File: config.mk
export PLATFORM = ihp-sg13g2
export DESIGN_NAME = step_timer
export DESIGN_NICKNAME = d
export VERILOG_FILES = /design/src/rtl/cpu_step_checker_step_timer.sv
export SDC_FILE = /design/constraint.sdc
export NUM_CORES = 1
export LEC_CHECK = 0
export BUFFER_PORTS_ARGS = -buffer_cell sg13g2_buf_1
export CORE_AREA = 18 18 81 84
export DETAILED_ROUTE_END_ITERATION = 8
export DIE_AREA = 0 0 99 102
export SETUP_SLACK_MARGIN = 0.15
export SYNTH_ARGS = -nofsm -noshare
export SYNTH_HDL_FRONTEND = slang
export SYNTH_SLANG_ARGS = --single-unit
File: constraint.sdc
create_clock -name clk -period 1.9 [get_ports clk]
set_input_delay 0.095 -clock clk [delete_from_list [all_inputs] [get_ports clk]]
set_output_delay 0.095 -clock clk [all_outputs]
set_load 0.005 [all_outputs]
File: src/rtl/cpu_step_checker_step_timer.sv
// step_timer: counts a run of N consecutive clocks beginning with the
// clock on which load is asserted; expire is high during the Nth clock.
// A load value of 0 is treated as 1.
module step_timer #(
    parameter int unsigned CNT_W = 4
) (
    input  logic             clk,
    input  logic             rst,
    input  logic             load,
    input  logic [CNT_W-1:0] load_val,
    output logic             expire
);

    logic [CNT_W-1:0] cnt_q;
    logic [CNT_W-1:0] cnt_d;

    // Next count: the load clock itself is the first counted clock, so the
    // register holds the number of clocks still remaining after this one.
    always_comb begin
        cnt_d = cnt_q;
        if (load) begin
            cnt_d = (load_val == '0) ? '0 : load_val - CNT_W'(1);
        end else if (cnt_q != '0) begin
            cnt_d = cnt_q - CNT_W'(1);
        end
    end

    // Expiry for the clock currently in progress.
    always_comb begin
        if (load) begin
            expire = (load_val <= CNT_W'(1));
        end else begin
            expire = (cnt_q == CNT_W'(1));
        end
    end

    // Count register.
    always_ff @(posedge clk or posedge rst) begin
        if (rst) begin
            cnt_q <= '0;
        end else begin
            cnt_q <= cnt_d;
        end
    end

endmodule

Word-level counts from Yosys, hierarchy flattened
Cells that the tools add are included.
{"block": "totals", "register_bits": 4, "input_bits": 7, "out_inout_bits": 1, "wordCells": 12}
{"block": "op_classes", "addsub": 2, "order_cmp": 1, "n_eq_ne": 1, "muxes": 4, "reduce_logical": 3}
{"op": "4-bit two-way mux", "count": 3}
{"op": "4-bit by 1-bit subtractor with 4-bit output (second input constant)", "count": 2}
{"op": "4-bit by 1-bit equality test with 1-bit output (second input constant)", "count": 1}
{"op": "4-bit by 1-bit <= comparator with 1-bit output (second input constant)", "count": 1}
{"op": "4-bit zero test", "count": 1}
{"op": "4-bit nonzero test", "count": 1}
{"op": "2-bit nonzero test", "count": 1}
{"op": "1-bit two-way mux", "count": 1}

Longest topological paths before layout
Gate-level depths: netlist (run 1).
{"block": "logic_depth", "word_depth": 3, "depth_mapped": 3, "depth_no_buf": 3}

Worst setup path after synthesis (run 1)
Ideal clock, no wire load.
{"block": "synth_timing", "path_type": "reg2reg", "start": "register cnt_q[0]", "end": "register cnt_q[2]", "setup_ps": 122, "arrival_ps": 548, "required_ps": 1778, "path_slack_ps": 1231, "stages_incl_launch_ff": 4, "period_less_slack_ps": 669, "path_cell_list": "dfrbpq_1 > or2_1 > mux2_1 > mux2_1"}
{"block": "synth_between", "elab_chain_cells": 3, "elab_cells_between_ends": 5}
{"item": "from (decl)", "line": "14", "text": "logic [CNT_W-1:0] cnt_q;"}
{"item": "from (signal assigned)", "line": "42", "text": "cnt_q <= cnt_d;"}
{"item": "4-bit by 1-bit subtractor with 4-bit output", "line": "24", "text": "cnt_d = cnt_q - CNT_W'(1);"}
{"item": "4-bit two-way mux", "line": "23", "text": "end else if (cnt_q != '0) begin"}
{"item": "4-bit two-way mux", "line": "21", "text": "if (load) begin"}
Several ways; a longest one is shown, not always the timed one. The select of a mux whose other input is x is not followed.
A chain may end at the register's enable or synchronous reset.

Worst setup path in the final report (run 1)
{"block": "layout_timing", "start": "register cnt_q[2]", "end": "output expire"}
{"block": "layout_between", "elab_chain_cells": 2}
{"item": "4-bit by 1-bit equality test with 1-bit output", "line": "33", "text": "expire = (cnt_q == CNT_W'(1));"}
{"item": "1-bit two-way mux", "line": "30", "text": "if (load) begin"}
{"item": "to (decl)", "line": "11", "text": "output logic expire"}
Every way passes these cells.

==> results.rst, run 1 <==
.. list-table::
   :header-rows: 1

   * - Metric
     - Value
   * - Area share of the largest cell type after synthesis
     - 41.4%
   * - Data arrival, critical path
     - between 0.7 and 0.8 ns
   * - Metal3 routed wirelength
     - 315 um
   * - Final hold vios
     - 0
   * - Number of gates resized after CTS
     - 0
   * - Element type at the critical path end
     - output pin
   * - Via count of the first global-routing pass
     - 243
   * - Main area contributors after synthesis
     - sg13g2_dfrbpq_1 41%, sg13g2_mux2_1 15%, sg13g2_o21ai_1 9.6%
   * - Result of the run
     - finished, final reports clean
   * - Initial antenna violation count
     - 0
   * - Cell Pwr Density
     - around 420 mW/mm^2
   * - Worst Max-Slew Pin Slew
     - 0.156 ns
   * - Residual DRC
     - 0
   * - Routed wl Metal4
     - 0 um
   * - Final setup violation count
     - 0
   * - Post-CTS Hold Fix Bufs
     - 0
   * - Layout overhead on the synthesized area
     - 16.5%
   * - Tcrit/Tclk final
     - between 40% and 50%
   * - Number of DRC markers in iteration 0
     - 9
   * - Sequential share of power
     - about three fifths
   * - Setup Crit Path Kind
     - flip-flop to output pin
   * - Synthesized area
     - 474 sq um
   * - Antenna-violating nets left
     - 0
   * - NetSw
     - approximately 0.046 mW
   * - Kind of start point of the critical path
     - flip-flop
   * - Initial cell density of the core
     - 11.8%
   * - Pins over their fanout limit
     - 0
   * - Leading area contributor after synthesis
     - sg13g2_dfrbpq_1
   * - Port buffer count
     - 7
   * - Final nets
     - 51
   * - Post-layout minimum cycle time
     - roughly 0.84 ns
   * - Min-Delay Endpoint
     - cnt_q[3]
   * - Largest net degree at the start of global routing
     - 7
   * - Clock Tree Root
     - sg13g2_buf_2
   * - Sw Ratio
     - between 10% and 20%
   * - Max Transition Viols Final
     - 0
   * - Final antenna diode count
     - 0
   * - First-pass DRT Iterations
     - 2
   * - Final setup skew
     - 0.000951 ns
   * - Top sig layer
     - Metal3
   * - Share of the core filled with cells in the final layout
     - about 14%
   * - Worst hold path stage count
     - 3
   * - End of the worst register-to-register path
     - cnt_q[2]
   * - Share of the yosys chip area belonging to registers
     - 41.4%
   * - Startpoint of the worst-slack reg-to-reg timing path
     - cnt_q[0]
   * - Total of flip-flops plus latches after synthesis
     - 4
   * - Unique cell type count in the Yosys netlist
     - 12
   * - Max Buffers Root-to-Sink
     - 2
   * - Sequential cell area
     - 196 sq um
   * - Clock tree from TritonCTS
     - done
   * - Multi-input gate area
     - 267 sq um
   * - Overall routed net length
     - 853 um
   * - Highest net fanout along the worst path
     - 5
   * - First-pass GRT wire length
     - 1440 um
   * - Number of ports placed on the die boundary
     - 8
   * - Number of sinks driven by the clock tree
     - 4
   * - Yosys Warn Count
     - 1
   * - Average footprint of a synthesized cell
     - between 10 and 15 sq um
   * - Post-Synthesis Net Count
     - 39
   * - Number of max-cap violations
     - 0
   * - Clock slew at the register clock pins of the worst setup and hold paths
     - 0.03 ns
   * - Worst hold path class
     - primary input to flip-flop
   * - Internal power consumption
     - 0.185 mW
   * - Sum of overflow across all layers after global routing
     - 0
   * - Skew-Pair Late Insertion Delay
     - 0.13 ns
   * - CTS H-tree depth
     - 1
   * - Leakage power of the design
     - 214 nW
   * - Top Registers
     - cnt_q (4)
   * - Data required time at the worst endpoint
     - 1.80 ns
   * - Post-route Metal2 wirelength
     - 538 um
   * - Register bank with the most flops
     - cnt_q
   * - R2r worst-path depth
     - 3
   * - Top flip-flop cell by instance count after synthesis
     - sg13g2_dfrbpq_1
   * - Most numerous cell types in the synthesized netlist
     - 5 x sg13g2_o21ai_1, 4 x sg13g2_dfrbpq_1, 4 x sg13g2_mux2_1, 4 x sg13g2_nand2_1, 4 x sg13g2_nor3_1
   * - Global-route usage over all layers
     - 1.41%
   * - Slew headroom
     - 93.8%
   * - DP HPWL
     - 732 um
   * - Unrepaired setup endpoints after global routing
     - false
   * - Worst IR drop on VDD
     - 0.634 mV
   * - Die height
     - 102 um
   * - Share of layout cells above drive strength 1
     - 9.52%
   * - Layout fillers
     - between 300 and 400
   * - Count of standard-cell rows
     - 17
   * - Vias per std cell
     - 5.55
   * - CTS Buf Count
     - 3
   * - Most frequently used cell type in the post-synthesis netlist
     - sg13g2_o21ai_1
   * - Die Footprint
     - 0.0101 sq mm
   * - Comb pwr share
     - 17.8%
   * - Die X-Extent
     - 99 um
   * - Hold path start
     - load_val[3]
   * - F_max
     - 1200 MHz
   * - Max FFs per register
     - 4
   * - Weighted congestion at the end of routability-driven global placement
     - 0.509
   * - Core outline area
     - between 0.004 and 0.005 sq mm
   * - Sum of negative setup slack
     - 0 ns
   * - Relative contribution of the clock network to total power
     - 21.6%
   * - Total via count in the routed design
     - around 230
   * - Per-cell routed wire length
     - 20.3 um
   * - Count of mapped cells out of synthesis
     - 32
   * - Number of well-tap cells placed
     - 0
   * - Worst reg-to-reg setup slack
     - between 1 and 1.5 ns
   * - Post-CTS Repair Setup Buffers
     - 0
-- per-stage QoR --
stage	hold slack, ns	total power [mW]	setup slack [ns]	std cells	instance area (sq um)
floorplan	0.206	0.169	1.23	32	474
detailed placement	0.330	0.183	1.17	39	524
global route	0.220	0.243	0.983	42	552
global placement	0.318	0.181	1.18	39	524
CTS	0.188	0.233	1.04	42	552
finish	0.191	0.231	1.06	42	552
-- worst max path at each step --
stage	slack, ns	cells past startpoint	start	end
2_1_floorplan	1.23	3	cnt_q[0]	cnt_q[2]
3_3_place_gp	1.18	3	cnt_q[0]	cnt_q[2]
3_5_place_dp	1.17	3	cnt_q[0]	cnt_q[2]
4_1_cts	1.04	4	cnt_q[2]	expire
5_1_grt	0.98	4	cnt_q[2]	expire
6_report	1.06	4	cnt_q[2]	expire
-- per-layer routing --
layer | vias to the layer above | global-route usage, %
Metal5 | - | 0
Metal4 | 0 | 0
Metal3 | 0 | 1.90
Metal2 | 100 | 3.95
Metal1 | 133 | -
-- layout by cell type, fill, tap and decap left out --
cell type,synthesis,routed
sg13g2_nor3_1,4,4
sg13g2_or2_2,1,1
sg13g2_buf_2,0,3
sg13g2_nor2_1,2,2
sg13g2_dfrbpq_1,4,4
sg13g2_or3_1,1,1
sg13g2_or2_1,2,2
sg13g2_nor2b_1,2,2
sg13g2_nand2_1,4,4
sg13g2_mux2_1,4,4
sg13g2_inv_1,2,2
sg13g2_o21ai_1,5,5
sg13g2_buf_1,0,7
sg13g2_nand3_1,1,1
-- power by group through the flow --
stage | combinational (mW) | clock [mW] | sequential [mW]
floorplan | 0.0310 | 0 | 0.138
global placement | 0.0407 | 0 | 0.141
detailed placement | 0.0415 | 0 | 0.141
CTS | 0.0418 | 0.0514 | 0.140
global route | 0.0467 | 0.0549 | 0.141
finish | 0.0411 | 0.0498 | 0.140
-- cell families after synthesis --
family	share of synthesized area, %
flip-flops	41.4
AND/OR/NAND/NOR	31.4
multiplexers	15.3
AO/OA/AOI/OAI	9.58
buffers and inverters	2.30
-- critical path: stages, from the launching register on --
cell and delay [ns]:
sg13g2_dfrbpq_1 0.20, sg13g2_nor3_1 0.14, sg13g2_nand2_1 0.08, sg13g2_o21ai_1 0.09
sg13g2_buf_1 0.09
-- final cells by class --
| cell class | count | area share, % |
|---|---|---|
| clock buffer | 3 | 4.93 |
| multi-input combinational | 26 | 48.4 |
| inverter | 2 | 1.97 |
| sequential | 4 | 35.5 |
| timing repair buffer | 7 | 9.21 |
Note: power is estimated with default switching activity, not from simulation.
==> run 2: changes to the inputs <==
Clock period 1.9 ns to 0.8 ns, I/O delays scaled along.
==> run 2 against run 1 <==
Compared with the run above: register-to-register slack lost 1.1 ns; worst hold slack lost 0.065 ns; non-clock buffer count grew 5; largest cell class unchanged; clock skew grew 0.0071 ns; clock power grew to 2.9 times the previous value; die area is the same; critical path type unchanged; setup slack lost 1.0 ns; total power grew to 2.6 times the previous value; cell count grew 14%; critical endpoint unchanged.
==> results.rst, run 2 (synthesized netlist as in run 1, its figures left out) <==
.. list-table::
   :header-rows: 1

   * - Metric
     - Value
   * - Per-cell routed wire length
     - 20.2 um (-0.60%)
   * - Element type at the critical path end
     - output pin
   * - Highest net fanout along the worst path
     - 3 (-2)
   * - Share of the core filled with cells in the final layout
     - 15.2% (+1.5 points)
   * - CTS Buf Count
     - 3 (unchanged)
   * - First-pass DRT Iterations
     - 2 (unchanged)
   * - Power, Total
     - 0.610 mW (+160%)
   * - Leakage power of the design
     - 211 nW (-1.1%)
   * - Number of well-tap cells placed
     - 0 (unchanged)
   * - Final antenna diode count
     - 0 (unchanged)
   * - Layout fillers
     - 311 (-0.64%)
   * - Clock tree from TritonCTS
     - done
   * - Number of sinks driven by the clock tree
     - 4 (unchanged)
   * - CTS H-tree depth
     - 1 (unchanged)
   * - Antenna-violating nets left
     - 0 (unchanged)
   * - Data required time at the worst endpoint
     - 0.76 ns (-1.04 ns)
   * - End of the worst register-to-register path
     - cnt_q[0]
   * - Post-layout minimum cycle time
     - 0.732 ns
   * - Max Transition Viols Final
     - 0 (unchanged)
   * - Number of max-cap violations
     - 0 (unchanged)
   * - End of the critical path
     - expire
   * - Share of layout cells above drive strength 1
     - 20.8% (+11 points)
   * - Slew headroom
     - 93.6% (-0.12 points)
   * - Count of standard-cell rows
     - 17 (unchanged)
   * - R2r worst-path depth
     - 5 (+2)
   * - Startpoint of the worst setup timing path
     - cnt_q[1]
   * - Largest net degree at the start of global routing
     - 7 (unchanged)
   * - Final setup skew
     - 0.00808 ns (+0.00713 ns)
   * - Core outline area
     - 0.00401 sq mm (unchanged)
   * - Initial antenna violation count
     - 0 (unchanged)
   * - Final nets
     - 56 (+9.8%)
   * - Sum of overflow across all layers after global routing
     - 0 (unchanged)
   * - Unrepaired setup endpoints after global routing
     - true
   * - Kind of start point of the critical path
     - flip-flop
   * - Startpoint of the worst-slack reg-to-reg timing path
     - cnt_q[1]
   * - Worst path bufs/invs
     - 1 (unchanged)
   * - Total instance count after detailed placement
     - 39 (unchanged)
   * - Result of the run
     - finished, final reports clean
   * - Data arrival, critical path
     - 0.69 ns (-0.05 ns)
   * - Total via count in the routed design
     - 254 (+9.0%)
   * - Post-CTS Hold Fix Bufs
     - 0 (unchanged)
   * - F_max
     - between 1000 and 1500 MHz
   * - Count of placed standard cells in the final layout, fillers left out
     - 48 (+14%)
   * - Number of ports placed on the die boundary
     - 8 (unchanged)
   * - Initial cell density of the core
     - 11.8% (unchanged)
   * - Die Footprint
     - 0.0101 sq mm (unchanged)
   * - Port buffer count
     - 7 (unchanged)
   * - Global-route usage over all layers
     - 1.53% (+0.13 points)
   * - Instance count on the critical path
     - 4 (unchanged)
   * - Most common cell after layout, fill and taps aside
     - sg13g2_buf_1
   * - Worst hold path class
     - primary input to flip-flop
   * - Clock slew at the register clock pins of the worst setup and hold paths
     - 0.04 ns (about the same)
   * - Vias per std cell
     - 5.29 (-4.6%)
   * - Skew-Pair Late Insertion Delay
     - 0.14 ns (about the same)
   * - Worst hold slack after final layout
     - 0.125 ns (-0.0653 ns)
   * - Delay-heaviest family, CP
     - flip-flops
   * - Pins over their fanout limit
     - 0 (unchanged)
   * - Max Buffers Root-to-Sink
     - 2 (unchanged)
   * - Most used cells in the layout excluding fill and tap cells
     - 11 x sg13g2_buf_1, 5 x sg13g2_o21ai_1, 5 x sg13g2_buf_2
   * - Clock Tree Root
     - sg13g2_buf_2
   * - Worst hold path stage count
     - 3 (unchanged)
   * - Worst Max-Slew Pin Slew
     - 0.159 ns (+0.00296 ns)
   * - Layout overhead on the synthesized area
     - 29.1%
   * - First-pass GRT wire length
     - 1610 um (+12%)
   * - Critical path's largest stage delay
     - 0.19 ns (about the same)
   * - Overall routed net length
     - 969 um (+14%)
   * - Cell Pwr Density
     - 997 mW/mm^2 (+140%)
   * - Residual DRC
     - 0 (unchanged)
   * - Weighted congestion at the end of routability-driven global placement
     - 0.508 (-0.20%)
   * - Top Registers
     - cnt_q (4)
   * - Tcrit/Tclk final
     - 91.5%
   * - Via count of the first global-routing pass
     - 280 (+15%)
   * - Final setup violation count
     - 0 (unchanged)
   * - Die X-Extent
     - 99 um (unchanged)
   * - DP HPWL
     - 765 um (+4.5%)
   * - Die height
     - 102 um (unchanged)
   * - Max FFs per register
     - 4 (unchanged)
   * - Worst reg-to-reg setup slack
     - 0.10 ns (-1.06 ns)
   * - Critical Path, Cell by Cell
     - nor3_2, nand2_1, o21ai_1, buf_2
   * - Worst IR drop on VDD
     - 2.54 mV (+300%)
   * - Setup Crit Path Kind
     - flip-flop to output pin
   * - Number of DRC markers in iteration 0
     - 33 (+24)
   * - Final hold vios
     - 0 (unchanged)
   * - Register bank with the most flops
     - cnt_q
   * - Slowest CP cell
     - sg13g2_dfrbpq_2
==> run 2: repair_timing <==
action | 4_1_cts | 5_1_grt
gates resized for setup | 4 | 1
endpoints found under the setup margin | 3 | 5
setup buffers | 5 | 0
pin swaps | 3 | 2
==> run 2: routing by layer <==
| layer | wire [um] | up-vias | part of all wire (%) | global-route usage, % |
|---|---|---|---|---|
| Metal1 | - | 144 | - | - |
| Metal2 | 581 | 110 | 60 | 4.23 |
| Metal3 | 388 | 0 | 40 | 2.12 |
| Metal4 | 0 | 0 | 0 | 0 |
| Metal5 | 0 | - | 0 | 0 |
==> run 2: power breakdown <==
part,switching [mW],internal (mW)
clock,0.0558,0.0872
sequential,0.0186,0.317
combinational,0.0563,0.0743
total,0.131,0.479
==> run 2: area by class of cell <==
class	instances	area (sq um)	area share (%)
Clock buffer	4	34.5	5.64
Multi-Input combinational cell	26	274	44.8
Sequential cell	4	201	32.9
Timing Repair Buffer	12	90.7	14.8
Inverter	2	10.9	1.78
==> run 2: worst min path at each step <==
stage,startpoint,end
after floorplan,load,expire
after global placement,load_val[3],cnt_q[3]
after detailed placement,load_val[3],cnt_q[3]
after CTS,load_val[3],cnt_q[3]
after global routing,load_val[3],cnt_q[3]
final,load_val[3],cnt_q[3]
==> run 2: worst reg2reg max path: cells and delay by family (launching register included) <==
family,cells,stage delay [ns]
AND/OR/NAND/NOR,3,0.23
buffers and inverters,2,0.16
flip-flops,1,0.19
==> run 2: per-stage QoR <==
step,TNS (ns),setup WS (ns),instance area (sq um)
3_5_place_dp,0,0.109,526
3_3_place_gp,0,0.138,526
4_1_cts,0,0.0668,610
6_report,0,0.0683,611
2_1_floorplan,0,0.144,475
5_1_grt,-0.00259,-0.00259,611
==> run 3: changes to the inputs <==
Settings changed: BUFFER_PORTS_ARGS -buffer_cell sg13g2_buf_1 to unset, CORE_AREA 18 18 81 84 to 20 20 83 86, DIE_AREA 0 0 99 102 to 0 0 103 106, DONT_BUFFER_PORTS set to 1, GPL_ROUTABILITY_DRIVEN set to 0.
==> run 3 against run 2 <==
Compared with the run above: clock power about the same; non-clock buffer count down 8; setup slack better by 0.0072 ns; sequential power about the same; highest routed layer is now Metal4.
==> results.rst, run 3 (synthesized netlist as in run 1, its figures left out) <==
.. list-table::
   :header-rows: 1

   * - Metric
     - Value
   * - Count of standard-cell rows
     - 16 (-1)
   * - Overall routed net length
     - 1080 um (+11%)
   * - Worst hold path class
     - primary input to flip-flop
   * - Number of well-tap cells placed
     - 0 (unchanged)
   * - Residual DRC
     - 0 (unchanged)
   * - Unrepaired setup endpoints after global routing
     - true
   * - First-pass GRT wire length
     - 1650 um (+2.2%)
   * - Data arrival, critical path
     - 0.75 ns (+0.06 ns)
   * - Layout overhead on the synthesized area
     - 16.9%
   * - Per-cell routed wire length
     - 27.0 um (+34%)
   * - Relative contribution of the clock network to total power
     - 23.8% (+0.3 points)
   * - Register bank with the most flops
     - cnt_q
   * - Skew-Pair Late Insertion Delay
     - 0.14 ns (about the same)
   * - Post-CTS Hold Fix Bufs
     - 0 (unchanged)
   * - Max Buffers Root-to-Sink
     - 2 (unchanged)
   * - Placement-stage cell area
     - 475 sq um (-9.7%)
   * - Number of max-cap violations
     - 0 (unchanged)
   * - NetSw
     - 0.127 mW (-3.1%)
   * - Vias per std cell
     - 6.35 (+20%)
   * - Worst IR drop on VDD
     - 2.39 mV (-6.1%)
   * - Die height
     - 106 um (+3.9%)
   * - Number of sinks driven by the clock tree
     - 4 (unchanged)
   * - Sw Ratio
     - 21.2% (-0.26 points)
   * - Highest net fanout along the worst path
     - 4 (+1)
   * - Sum of overflow across all layers after global routing
     - 0 (unchanged)
   * - Final setup violation count
     - 0 (unchanged)
   * - Kind of start point of the critical path
     - flip-flop
   * - Final setup skew
     - 0.00141 ns (-0.00668 ns)
   * - Port buffer count
     - 0 (-7)
   * - Share of layout cells above drive strength 1
     - 25.0% (+4.2 points)
   * - Slew headroom
     - 94.5% (+0.83 points)
   * - Most used cells in the layout excluding fill and tap cells
     - 5 x sg13g2_o21ai_1, 5 x sg13g2_buf_2, 4 x sg13g2_nand2_1, 4 x sg13g2_mux2_1
   * - Clock tree from TritonCTS
     - done
   * - Setup Crit Path Kind
     - flip-flop to flip-flop
   * - CTS H-tree depth
     - 1 (unchanged)
   * - Top Registers
     - cnt_q (4)
   * - Via count of the first global-routing pass
     - 256 (-8.6%)
   * - R2r worst-path depth
     - 3 (-2)
   * - Total via count in the routed design
     - 254 (unchanged)
   * - CTS Buf Count
     - 3 (unchanged)
   * - Worst Max-Slew Pin Slew
     - 0.139 ns (-0.0208 ns)
   * - Final nets
     - 48 (-14%)
   * - Result of the run
     - finished, final reports clean
   * - Final antenna diode count
     - 0 (unchanged)
   * - Max Transition Viols Final
     - 0 (unchanged)
   * - Element type at the critical path end
     - flip-flop
   * - First-pass DRT Iterations
     - 4 (+2)
   * - Max FFs per register
     - 4 (unchanged)
   * - Number of DRC markers in iteration 0
     - 23 (-30%)
   * - Cell Pwr Density
     - 1080 mW/mm^2 (+8.4%)
   * - Sum of negative setup slack
     - 0 ns (unchanged)
   * - F_max
     - 1380 MHz (+1.0%)
   * - DP HPWL
     - 860 um (+12%)
   * - Final hold vios
     - 0 (unchanged)
   * - Clock Tree Root
     - sg13g2_buf_2
   * - Die X-Extent
     - 103 um (+4.0%)
   * - Sequential share of power
     - 56.3% (+1.2 points)
   * - Comb pwr share
     - 19.9% (-1.5 points)
   * - Clock slew at the register clock pins of the worst setup and hold paths
     - 0.03 ns (about the same)
   * - Initial cell density of the core
     - 12.5% (+0.74 points)
   * - Number of ports placed on the die boundary
     - 8 (unchanged)
   * - Tcrit/Tclk final
     - 90.6% (-0.90 points)
   * - Die Footprint
     - 0.0109 sq mm (+8.1%)
   * - Core outline area
     - 0.00377 sq mm (-5.9%)
   * - Largest net degree at the start of global routing
     - 7 (unchanged)
   * - Internal power consumption
     - 0.471 mW (-1.6%)
   * - Initial antenna violation count
     - 0 (unchanged)
   * - Post-layout minimum cycle time
     - 0.724 ns (-0.00723 ns)
   * - Leakage power of the design
     - 199 nW (-5.9%)
   * - Worst hold path stage count
     - 2 (-1)
   * - Antenna-violating nets left
     - 0 (unchanged)
   * - Data required time at the worst endpoint
     - 0.82 ns (+0.06 ns)
   * - Finished Cell Area
     - 553 sq um (-9.5%)
   * - Global-route usage over all layers
     - 1.58% (+0.047 points)
   * - Pins over their fanout limit
     - 0 (unchanged)
## run 3: per-stage QoR
step | instances | setup slack [ns] | hold slack, ns | utilization (%) | total power, mW
after global routing | 40 | 0.0418 | 0.0222 | 14.7 | 0.630
final | 40 | 0.0755 | 0.0234 | 14.7 | 0.598
after global placement | 32 | 0.119 | 0.171 | 12.6 | 0.417
after detailed placement | 32 | 0.0654 | 0.167 | 12.6 | 0.426
after CTS | 37 | 0.0799 | 0.0237 | 14.0 | 0.583
after floorplan | 32 | 0.144 | 0.137 | - | 0.404
## run 3: layer usage
| layer | GRT usage (%) | routed length, um | vias to the layer above |
|---|---|---|---|
| Metal1 | - | - | 128 |
| Metal2 | 4.97 | 656 | 119 |
| Metal3 | 1.84 | 386 | 7 |
| Metal4 | 0 | 37 | 0 |
| Metal5 | 0 | 0 | - |
## run 3: critical path: stages, from the launching register on
cell             delay [ns]
sg13g2_dfrbpq_2        0.20
sg13g2_or2_1           0.11
sg13g2_mux2_1          0.18
sg13g2_mux2_1          0.12
## run 3: worst paths after layout
check,startpoint,endpoint,slack (ns)
worst max-delay path,cnt_q[1],cnt_q[2],0.08
worst min-delay path,load_val[3],cnt_q[3],0.02
worst max register to register,cnt_q[1],cnt_q[2],0.08
worst min register to register,cnt_q[3],cnt_q[3],0.34
max in group asynchronous,rst,cnt_q[3],0.66
min in group asynchronous,rst,cnt_q[0],0.12
## run 3: cell type report
cell class              count  area (sq um)
fillers                   298          3220
flip-flops and latches      4           201
inverters                   2          10.9
multi-input cells          26           274
repair buffers              4          32.7
clock buffers               4          34.5
## run 3: power groups by stage
stage          Sequential (mW)  Clock (mW)  Combinational, mW
2_1_floorplan            0.330           0             0.0737
3_3_place_gp             0.334           0             0.0837
3_5_place_dp             0.336           0             0.0899
4_1_cts                  0.338       0.146             0.0993
5_1_grt                  0.338       0.161              0.131
6_report                 0.336       0.143              0.119
## run 3: timing repair
item,4_1_cts,5_1_grt
pin swaps,4,4
setup buffers,1,3
resized for setup,3,2
gates cloned,0,0
setup endpoints to repair,3,4
